`config.mk`:
```
export PLATFORM = asap7
export DESIGN_NAME = serial_lut_programmer_flat
export DESIGN_NICKNAME = d
export VERILOG_FILES = /design/src/rtl/serial_lut_programmer_if.sv /design/src/rtl/serial_lut_programmer.sv /design/src/flat_wrapper.sv
export SDC_FILE = /design/constraint.sdc
export NUM_CORES = 1
export LEC_CHECK = 0
export BUFFER_PORTS_ARGS = -buffer_cell BUFx2_ASAP7_75t_R
export CORE_UTILIZATION = 35
export CORNER = BC
export CTS_CLUSTER_DIAMETER = 10
export DETAILED_ROUTE_END_ITERATION = 8
export GPL_TIMING_DRIVEN = 0
export MAX_ROUTING_LAYER = M5
export PLACE_DENSITY_LB_ADDON = 0.1
export SETUP_SLACK_MARGIN = 15.0
export SLEW_MARGIN = 0
export SYNTH_ARGS = -nofsm -noshare
export SYNTH_HDL_FRONTEND = slang
export SYNTH_SLANG_ARGS = --single-unit
```
`constraint.sdc`:
```
# times in ps, capacitances in fF
create_clock -name clk -period 430 [get_ports clk]
set_clock_uncertainty 5 [all_clocks]
set_input_delay 43 -clock clk [delete_from_list [all_inputs] [get_ports clk]]
set_output_delay 43 -clock clk [all_outputs]
set_load 0.5 [all_outputs]
```
`src/rtl/serial_lut_programmer_if.sv`:
```
// Host-side bus of the serial LUT programmer: the parallel table-write port,
// the frame request, and the registered serial frame outputs.
interface serial_lut_programmer_if #(
  parameter int IN_WIDTH  = 4,
  parameter int OUT_WIDTH = 3
);
  logic                 wr_en;
  logic [IN_WIDTH-1:0]  wr_addr;
  logic [OUT_WIDTH-1:0] wr_data;
  logic                 start;
  logic                 sd;
  logic                 sclk;
  logic                 scs_n;
  logic                 busy;
  logic                 done;

  modport master (
    output wr_en, wr_addr, wr_data, start,
    input  sd, sclk, scs_n, busy, done
  );

  modport slave (
    input  wr_en, wr_addr, wr_data, start,
    output sd, sclk, scs_n, busy, done
  );
endinterface

```
`src/rtl/serial_lut_programmer.sv`:
```
// Shadow LUT table plus frame generator. On start the padded table image is
// snapshotted and shifted out MSB-first on sd/sclk/scs_n so the downstream
// shift register ends up holding exactly the shadow table.
module serial_lut_programmer #(
  parameter int IN_WIDTH  = 4,
  parameter int OUT_WIDTH = 3,
  parameter int SHIFT_LEN = 2**(IN_WIDTH+OUT_WIDTH),
  parameter int CLK_DIV   = 2
) (
  input  logic                    clk,
  input  logic                    rst_n,
  serial_lut_programmer_if.slave  bus
);
  localparam int ENTRIES = 2**IN_WIDTH;
  localparam int TBL_W   = ENTRIES*OUT_WIDTH;
  localparam int BW      = (SHIFT_LEN > 1) ? $clog2(SHIFT_LEN) : 1;
  localparam int DW      = (CLK_DIV > 1) ? $clog2(CLK_DIV) : 1;

  typedef enum logic [1:0] {IDLE, LOW, HIGH, TAIL} state_t;

  state_t               state, state_d;
  logic [TBL_W-1:0]     shadow;
  logic [SHIFT_LEN-1:0] image;
  logic [SHIFT_LEN-1:0] shreg, shreg_d;
  logic [BW-1:0]        bit_cnt, bit_d;
  logic [DW-1:0]        div_cnt, div_d;
  logic                 div_last;
  logic                 sd_q, sd_d;
  logic                 sclk_q, sclk_d;
  logic                 scs_n_q, scs_n_d;
  logic                 busy_q, busy_d;
  logic                 done_q, done_d;

  assign bus.sd    = sd_q;
  assign bus.sclk  = sclk_q;
  assign bus.scs_n = scs_n_q;
  assign bus.busy  = busy_q;
  assign bus.done  = done_q;

  // Shadow table: writes land in any state; an in-flight frame uses its snapshot.
  always_ff @(posedge clk or negedge rst_n) begin
    if (!rst_n)
      shadow <= '0;
    else if (bus.wr_en)
      shadow[bus.wr_addr*OUT_WIDTH +: OUT_WIDTH] <= bus.wr_data;
  end

  // Frame image: table in the low bits, zero padding above it.
  always_comb begin
    image              = '0;
    image[TBL_W-1:0]   = shadow;
  end

  // State and output registers; everything the target sees is registered.
  always_ff @(posedge clk or negedge rst_n) begin
    if (!rst_n) begin
      state   <= IDLE;
      shreg   <= '0;
      bit_cnt <= '0;
      div_cnt <= '0;
      sd_q    <= 1'b0;
      sclk_q  <= 1'b0;
      scs_n_q <= 1'b1;
      busy_q  <= 1'b0;
      done_q  <= 1'b0;
    end else begin
      state   <= state_d;
      shreg   <= shreg_d;
      bit_cnt <= bit_d;
      div_cnt <= div_d;
      sd_q    <= sd_d;
      sclk_q  <= sclk_d;
      scs_n_q <= scs_n_d;
      busy_q  <= busy_d;
      done_q  <= done_d;
    end
  end

  // Next-state logic: each LOW/HIGH/TAIL phase lasts CLK_DIV cycles; sd only
  // advances on the HIGH->LOW transition so it is settled well before each rise.
  always_comb begin
    state_d  = state;
    shreg_d  = shreg;
    bit_d    = bit_cnt;
    div_d    = div_cnt;
    sd_d     = sd_q;
    sclk_d   = sclk_q;
    scs_n_d  = scs_n_q;
    busy_d   = busy_q;
    done_d   = 1'b0;
    div_last = (div_cnt == DW'(CLK_DIV-1));
    case (state)
      IDLE: begin
        sd_d    = 1'b0;
        sclk_d  = 1'b0;
        scs_n_d = 1'b1;
        if (bus.start) begin
          shreg_d = image;
          sd_d    = image[SHIFT_LEN-1];
          scs_n_d = 1'b0;
          bit_d   = BW'(SHIFT_LEN-1);
          div_d   = '0;
          busy_d  = 1'b1;
          state_d = LOW;
        end
      end
      LOW: begin
        if (div_last) begin
          div_d   = '0;
          sclk_d  = 1'b1;
          state_d = HIGH;
        end else begin
          div_d = div_cnt + 1'b1;
        end
      end
      HIGH: begin
        if (div_last) begin
          div_d  = '0;
          sclk_d = 1'b0;
          if (bit_cnt == '0) begin
            state_d = TAIL;
          end else begin
            bit_d   = bit_cnt - 1'b1;
            shreg_d = {shreg[SHIFT_LEN-2:0], 1'b0};
            sd_d    = shreg[SHIFT_LEN-2];
            state_d = LOW;
          end
        end else begin
          div_d = div_cnt + 1'b1;
        end
      end
      TAIL: begin
        if (div_last) begin
          div_d   = '0;
          scs_n_d = 1'b1;
          sd_d    = 1'b0;
          busy_d  = 1'b0;
          done_d  = 1'b1;
          state_d = IDLE;
        end else begin
          div_d = div_cnt + 1'b1;
        end
      end
      default: state_d = IDLE;
    endcase
  end
endmodule

```
`src/flat_wrapper.sv`:
```
// flat-port wrapper written by rule: the top's interface ports become plain ports
module serial_lut_programmer_flat 
#(
  parameter int IN_WIDTH  = 4,
  parameter int OUT_WIDTH = 3,
  parameter int SHIFT_LEN = 2**(IN_WIDTH+OUT_WIDTH),
  parameter int CLK_DIV   = 2
)
  (clk, rst_n, bus_wr_en, bus_wr_addr, bus_wr_data, bus_start, bus_sd, bus_sclk, bus_scs_n, bus_busy, bus_done);
  serial_lut_programmer_if #(.IN_WIDTH(IN_WIDTH), .OUT_WIDTH(OUT_WIDTH)) bus_i ();
  input  logic clk;
  input  logic rst_n;
  input wire logic [$bits(bus_i.wr_en)-1:0] bus_wr_en;
  input wire logic [$bits(bus_i.wr_addr)-1:0] bus_wr_addr;
  input wire logic [$bits(bus_i.wr_data)-1:0] bus_wr_data;
  input wire logic [$bits(bus_i.start)-1:0] bus_start;
  output wire logic [$bits(bus_i.sd)-1:0] bus_sd;
  output wire logic [$bits(bus_i.sclk)-1:0] bus_sclk;
  output wire logic [$bits(bus_i.scs_n)-1:0] bus_scs_n;
  output wire logic [$bits(bus_i.busy)-1:0] bus_busy;
  output wire logic [$bits(bus_i.done)-1:0] bus_done;
  assign bus_i.wr_en = bus_wr_en;
  assign bus_i.wr_addr = bus_wr_addr;
  assign bus_i.wr_data = bus_wr_data;
  assign bus_i.start = bus_start;
  assign bus_sd = bus_i.sd;
  assign bus_sclk = bus_i.sclk;
  assign bus_scs_n = bus_i.scs_n;
  assign bus_busy = bus_i.busy;
  assign bus_done = bus_i.done;
  serial_lut_programmer #(.IN_WIDTH(IN_WIDTH), .OUT_WIDTH(OUT_WIDTH), .SHIFT_LEN(SHIFT_LEN), .CLK_DIV(CLK_DIV)) u_core (.clk(clk), .rst_n(rst_n), .bus(bus_i));
endmodule
```
==> run metrics, run 1 <==
Overall Power ~2.2 mW; outcome finished, final reports clean; Vias about 9000; CTS buffer count 17; RD Place Congestion 0.571; M4 wire length roughly 120 µm; Yosys reg bits 190; sequential fraction of the synthesis area 54.3%; routed length on M2 1.25 mm; CTS Sinks 190; placed cell count about 1200; ant diodes 0; final wirelength 2.67 mm; Slew headroom roughly three fifths; Die ar. between 400 and 500 µm²; routed wl M3 1.27 mm; CTS tree built; post-cts gate resize count 0; Hold Fails Final Rpt 0; placed inst area 147 µm²; PD cells around 14000 nW/µm²; Post-synth top flop DFFASRHQNx1; vias in the first global route ~7800; post-synthesis cell area between 100 and 150 µm²; FP Rows slightly above 70; Core Area 373 µm²; Port-buffer cells 12; largest net degree at the start of global routing a little under 70; routed len/inst 2.22 µm; worst-path fanout max 10; Setup CP Type register to register; share of layout cells above drive strength 1 between 20% and 30%; Avg Inst Size Synth 0.162 µm²; maximum root-to-sink buffer count 2; RSZ-0062 raised after global routing false; total congestion overflow 0; Area Growth Syn to Fin 14.9%; distinct cell type count of the synthesized netlist 26; Slew @ Worst Pin approximately 130 ps; Max Fclk 4020 MHz; crit path capture type register; clock latency on the worst-skew pair about 67 ps; Final Setup Violations 0; Synth async-reset ratio 100%; WP data required 475 ps; Final period util 57.8%; Layout Cells excl Fill 1203; Total GRT Usage about a tenth; arrival time at the worst endpoint slightly below 300 ps; Reg clk slew, reported paths around 14 ps; Mapped Cells a little over 800; Vias/cell between 7 and 8; first-pass GRT wire length ~4.2 mm; Die X 21.5 µm; post-route cell area roughly 150 µm²; warning count from the yosys run 1; VDD IR max about 3.6 mV; Initial Util between 30% and 40%; Nets around 1100; clk root buf BUFx4; H-tree depth 4; Max-cap violations 0; Static Leak ~70 nW; max-slew violations 0; Startpoint Class register; Hold Crit Class primary input to register; DP HPWL around 1.7 mm; Post-DRT Antenna Nets 0; router iterations before antenna repair 3; post-layout min period around 250 ps; initial DRC count ~170; Setup TNS 0 ps; # IOs 16; DR DRC count 0; Die Ht 21.5 µm
-- cells by family (layout without fill, tap and decap cells) --
logic type             count (synthesis)  count (layout)  share of synthesized area (%)
buffers and inverters                108             162                           5.72
other                                  1             190                         0.0330
and+or+nand+nor                      226             226                           16.5
DFF                                  190             190                           54.3
AOI/OAI and AO/OA                    293             293                           23.5
-- cells in the final DEF, fill, tap and decap left out --
master / netlist / final
DFFASRHQNx1: 190 / 190
TIEHIx1: 1 / 190
OA21x2: 94 / 94
OR4x1: 91 / 91
BUFx2: 72 / 90
OAI21x1: 87 / 87
AO21x1: 58 / 58
AND3x1: 50 / 50
NAND2x1: 49 / 49
AOI21x1: 47 / 47
INVx1: 25 / 25
BUFx10: 0 / 16
OR3x1: 10 / 10
BUFx4f: 10 / 10
INVx3: 0 / 7
NOR2x1: 6 / 6
OR5x1: 5 / 5
AND5x1: 4 / 4
AND2x2: 3 / 3
OR2x2: 3 / 3
OA211x2: 3 / 3
INVx5: 0 / 3
BUFx16f: 0 / 3
AND5x2: 2 / 2
OAI22x1: 2 / 2
AND4x1: 2 / 2
BUFx4: 0 / 2
BUFx8: 0 / 2
INVx4: 0 / 2
BUFx3: 1 / 1
NAND3x1: 1 / 1
AOI22x1: 1 / 1
AO32x1: 1 / 1
BUFx12: 0 / 1
-- registers in the layout (all words and copies together) (netlist names) --
name / count
u_core.bus.sclk: 1
u_core.bus.busy: 1
u_core.state: 2
u_core.shreg: 127
u_core.div_cnt: 1
u_core.bus.sd: 1
u_core.shadow: 48
u_core.bit_cnt: 7
u_core.bus.done: 1
u_core.bus.scs_n: 1
-- critical path, cell delays in order, from the launching register on --
cell and delay (ps):
DFFASRHQNx1 56, AND5x2 34, AND5x2 40, NOR2x1 26, BUFx4f 29, BUFx4f 24, OAI21x1 11
-- worst paths after layout --
path | startpoint | end | slack (ps) | depth (start not counted)
worst max-delay path | u_core.bit_cnt[0] | u_core.shreg[125] | 181 | 6
worst min-delay path | bus_start | u_core.bus.scs_n | 6 | 4
worst max register to register | u_core.bit_cnt[0] | u_core.shreg[125] | 181 | 6
worst min register to register | u_core.shreg[115] | u_core.shreg[115] | 33 | 1
max in group asynchronous | rst_n | u_core.shreg[19] | 323 | 5
min in group asynchronous | rst_n | u_core.shreg[51] | 11 | 4
-- through the flow --
step | util [%] | hold slack, ps | worst slack, ps
final | 40.9 | 6.45 | 181
after global routing | 40.9 | 3.31 | 171
after CTS | 40.9 | 4.27 | 183
after detailed placement | 39.4 | 32.5 | 186
after global placement | 39.2 | 32.1 | 50.6
after floorplan | - | 12.2 | 217
-- cells in the mapped netlist (all sizes together) (2+ instances only) --
cell type	count	share of area [%]
DFFASRHQN	190	54
OA21	94	7.2
OR4	91	7.0
OAI21	87	7.6
BUF	83	4.9
AO21	58	3.8
AND3	50	3.3
NAND2	49	3.2
AOI21	47	4.1
INV	25	0.82
OR3	10	0.66
AND5	6	0.79
NOR2	6	0.40
OR5	5	0.44
AND2	3	0.20
OA211	3	0.26
OR2	3	0.20
AND4	2	0.15
OAI22	2	0.22
-- where the power goes --
group | internal, mW | switching, mW
clock | 0.273 | 0.262
combinational | 0.347 | 0.524
sequential | 0.711 | 0.0818
total | 1.33 | 0.867
-- layout make-up --
cell class              count  area (µm²)
plain buffers              83        6.50
clock buffers              20        3.95
clock inverters            12       0.991
fillers                  1856         220
inverters                  25        1.09
multi-input cells         519        53.1
flip-flops and latches    190        72.0
well taps                 142        4.14
tie cells                 190        8.31
repair buffers             22        2.38
-- routing by layer --
metal  vias to the layer above  GRT usage (%)  share of wire, %
M7                           -              -                 0
M5                           0           1.35               1.0
M6                           0              -                 0
M1                        3207              -                 -
M4                          28           1.87               4.5
M3                         264           13.5                48
M2                        5309           18.9                47
-- what timing repair did --
| item | 4_1_cts | 5_1_grt |
|---|---|---|
| hold buffers | 7 | 0 |
| hold endpoints to repair | 38 | 0 |
| setup buffers | 0 | 0 |
Power figures use the tool's default switching activity.
==> run 2: changes to the inputs <==
==> constraint.sdc (replaced) <==
# times in ps, capacitances in fF
create_clock -name clk -period 200 [get_ports clk]
set_clock_uncertainty 5 [all_clocks]
set_input_delay 20 -clock clk [delete_from_list [all_inputs] [get_ports clk]]
set_output_delay 20 -clock clk [all_outputs]
set_load 0.5 [all_outputs]
==> run 2 against run 1 <==
  * The run now ends with negative setup slack unresolved
  * Worst setup slack worse by 200 ps
  * Sequential share of layout area is 2.2 points lower
  * First-iteration DRC count is 27% lower
  * Wire length is 3.7% higher
  * Die area stayed put
  * Flip-flop and latch count stayed put
  * Combinational power grew to 2.6 times the previous value
  * Critical path depth stayed put
  * Non-clock buffer count is 36 higher
  * Count of clock-buffer cells in the layout is 2 lower
  * Critical endpoint is now u_core.shreg[40]
==> run metrics, run 2 (same netlist as run 1, synthesis figures left out) <==
worst-path fanout max 10 (unchanged); placed cell count 1163 (was 1164); crit path capture type register (unchanged); fillers 1924 (was 1856); outcome finished, violations left (was finished, final reports clean); Hold Fails Final Rpt 0 (unchanged); maximum root-to-sink buffer count 2 (unchanged); Initial Util 35.6% (unchanged); max reg flops 127 (unchanged); Die ar. 461 µm² (unchanged); Slew headroom 29.4% (was 60.5%); final wirelength 2.76 mm (was 2.67 mm); Static Leak 77.3 nW (was 70.0 nW); Overall Power 5.13 mW (was 2.20 mW); violated checks negative setup slack; Sw Share 38.8% (was 39.4%); worst path cell trace AND5x2 > AND5x2 > NOR2x2 > BUFx6f > BUFx12f > AOI21x1 (was AND5x2 > AND5x2 > NOR2x1 > BUFx4f > BUFx4f > OAI21x1); largest stage delay on the critical path 54 ps (was 56 ps); final setup margin -15.2 ps (was 181 ps); RSZ-0062 raised after global routing true (was false); Total GRT Usage 9.64% (was 9.44%); total congestion overflow 0 (unchanged); vias in the first global route 7935 (was 7764); PD cells 32100 nW/µm² (was 14400 nW/µm²); pre-CTS setup slack -32.3 ps (was 186 ps); Die X 21.5 µm (unchanged); most used cell, CP AND5x2; Reg clk slew, reported paths 14 ps (about the same); H-tree depth 4 (unchanged); WHS 5.76 ps (was 6.45 ps); first-pass GRT wire length 4.32 mm (was 4.25 mm); Slew @ Worst Pin 226 ps (was 126 ps); Area Growth Syn to Fin 20.6% (was 14.9%); Vias/cell 7.21 (was 7.32); clock latency on the worst-skew pair 67 ps (about the same); switching power 1.99 mW (was 0.867 mW); share of layout cells above drive strength 1 25.4% (was 22.8%); VDD IR max 7.72 mV (was 3.57 mV); Top reg by flops u_core.shreg (unchanged); biggest regs u_core.shreg x127, u_core.shadow x48, u_core.bit_cnt x7 (unchanged); Max Fclk 4650 MHz (was 4020 MHz); cell-internal power 3.14 mW (was 1.33 mW); Layout Cells excl Fill 1239 (was 1203); DR DRC count 0 (unchanged); arrival time at the worst endpoint 260 ps (was 294 ps); max-slew violations 0 (unchanged); clk root buf BUFx4 (unchanged); Vias 8936 (was 8808); router iterations before antenna repair 4 (was 3); Register-to-Register Path Depth 6 (unchanged); Setup CP Type register to register (unchanged); Port-buffer cells 12 (unchanged); Hold Crit Class primary input to register (unchanged); Slowest-stage cell, CP DFFASRHQNx1 (unchanged); RD Place Congestion 0.572 (was 0.571); Startpoint Class register (unchanged); routed len/inst 2.23 µm (was 2.22 µm); combinational group share of total power 43.8% (was 39.6%); ant diodes 0 (unchanged); Max-cap violations 0 (unchanged); # IOs 16 (unchanged); initial DRC count 125 (was 171); post-layout min period 215 ps (was 249 ps); most frequent cells in the layout 190 x DFFASRHQNx1, 190 x TIEHIx1, 94 x OA21x2 (unchanged); CTS tree built (unchanged); DP HPWL 1.73 mm (was 1.72 mm); Final Setup Violations 132 (was 0); Clock Power Share 22.9% (was 24.3%); Post-DRT Antenna Nets 0 (unchanged); largest net degree at the start of global routing 72 (was 69); Die Ht 21.5 µm (unchanged); Final period util 108% (was 57.8%); Flop pwr share 33.3% (was 36.1%); CTS buffer count 17 (unchanged); Core Area 373 µm² (unchanged); Hold Path Depth 4 (unchanged); FP Rows 71 (unchanged); CTS Sinks 190 (unchanged); WP data required 245 ps (was 475 ps); Nets 1095 (was 1059)
-- run 2: changes by cell type in the layout (fill, tap and decap cells not counted), moves of 3 or more --
cell          delta
BUFx6f          +13
CKINVDCx6p67     +3
INVx5            +3
INVx3            -4
BUFx2           -14
BUFx4f           -8
BUFx3           +31
BUFx12f         +15
-- run 2: worst paths after layout --
path	startpoint	slack [ps]	endpoint
min	bus_wr_en	6	u_core.shadow[14]
max	u_core.bit_cnt[1]	-15	u_core.shreg[40]
min reg2reg	u_core.shreg[111]	32	u_core.shreg[111]
min in group asynchronous	rst_n	13	u_core.bus.scs_n
max reg2reg	u_core.bit_cnt[1]	-15	u_core.shreg[40]
max in group asynchronous	rst_n	77	u_core.shreg[33]
-- run 2: final cells by class --
| cell class | count | area, µm² | share of cell area [%] |
|---|---|---|---|
| Clock inverter | 14 | 2.52 | 1.58 |
| Multi-Input combinational cell | 519 | 53.2 | 33.2 |
| Timing Repair Buffer | 59 | 5.96 | 3.73 |
| Tap cell | 142 | 4.14 | 2.59 |
| Buffer | 82 | 9.19 | 5.74 |
| Inverter | 25 | 1.09 | 0.683 |
| Tie cell | 190 | 8.31 | 5.19 |
| Sequential cell | 190 | 72.0 | 45.0 |
| Clock buffer | 18 | 3.60 | 2.25 |
-- run 2: layer usage --
metal	wire length [µm]	GRT usage [%]
M2	1230	18.6
M3	1360	14.3
M4	151	2.07
M5	26	1.29
M6	0	-
M7	0	-
-- run 2: repair_timing --
action,CTS,global route
setup endpoints to repair,135,136
hold buffers,23,0
resized for setup,57,18
hold endpoints to repair,105,0
setup buffers,11,2
pin swaps,4,1
cloned,4,5
-- run 2: metrics by stage --
stage | setup TNS, ps | utilization, % | area [µm²]
detailed placement | -3577 | 39.5 | 147
global route | -2030 | 42.9 | 160
floorplan | -323 | - | 141
global placement | -17527 | 39.3 | 146
finish | -1452 | 42.9 | 160
CTS | -708 | 42.5 | 158
-- run 2: power groups by stage --
stage	clock network [mW]	logic (mW)	registers [mW]
3_5_place_dp	0	1.91	1.73
3_3_place_gp	0	1.89	1.75
6_report	1.18	2.25	1.71
5_1_grt	1.24	2.35	1.72
4_1_cts	1.20	2.15	1.71
2_1_floorplan	0	1.65	1.70
-- run 2: worst max-delay path, delay by kind of cell, from the launching register on --
kind	cells	cell delay, ps
buffers and inverters	2	43
AO/OA/AOI/OAI	1	9
AND/OR/NAND/NOR	3	83
flip-flops	1	54
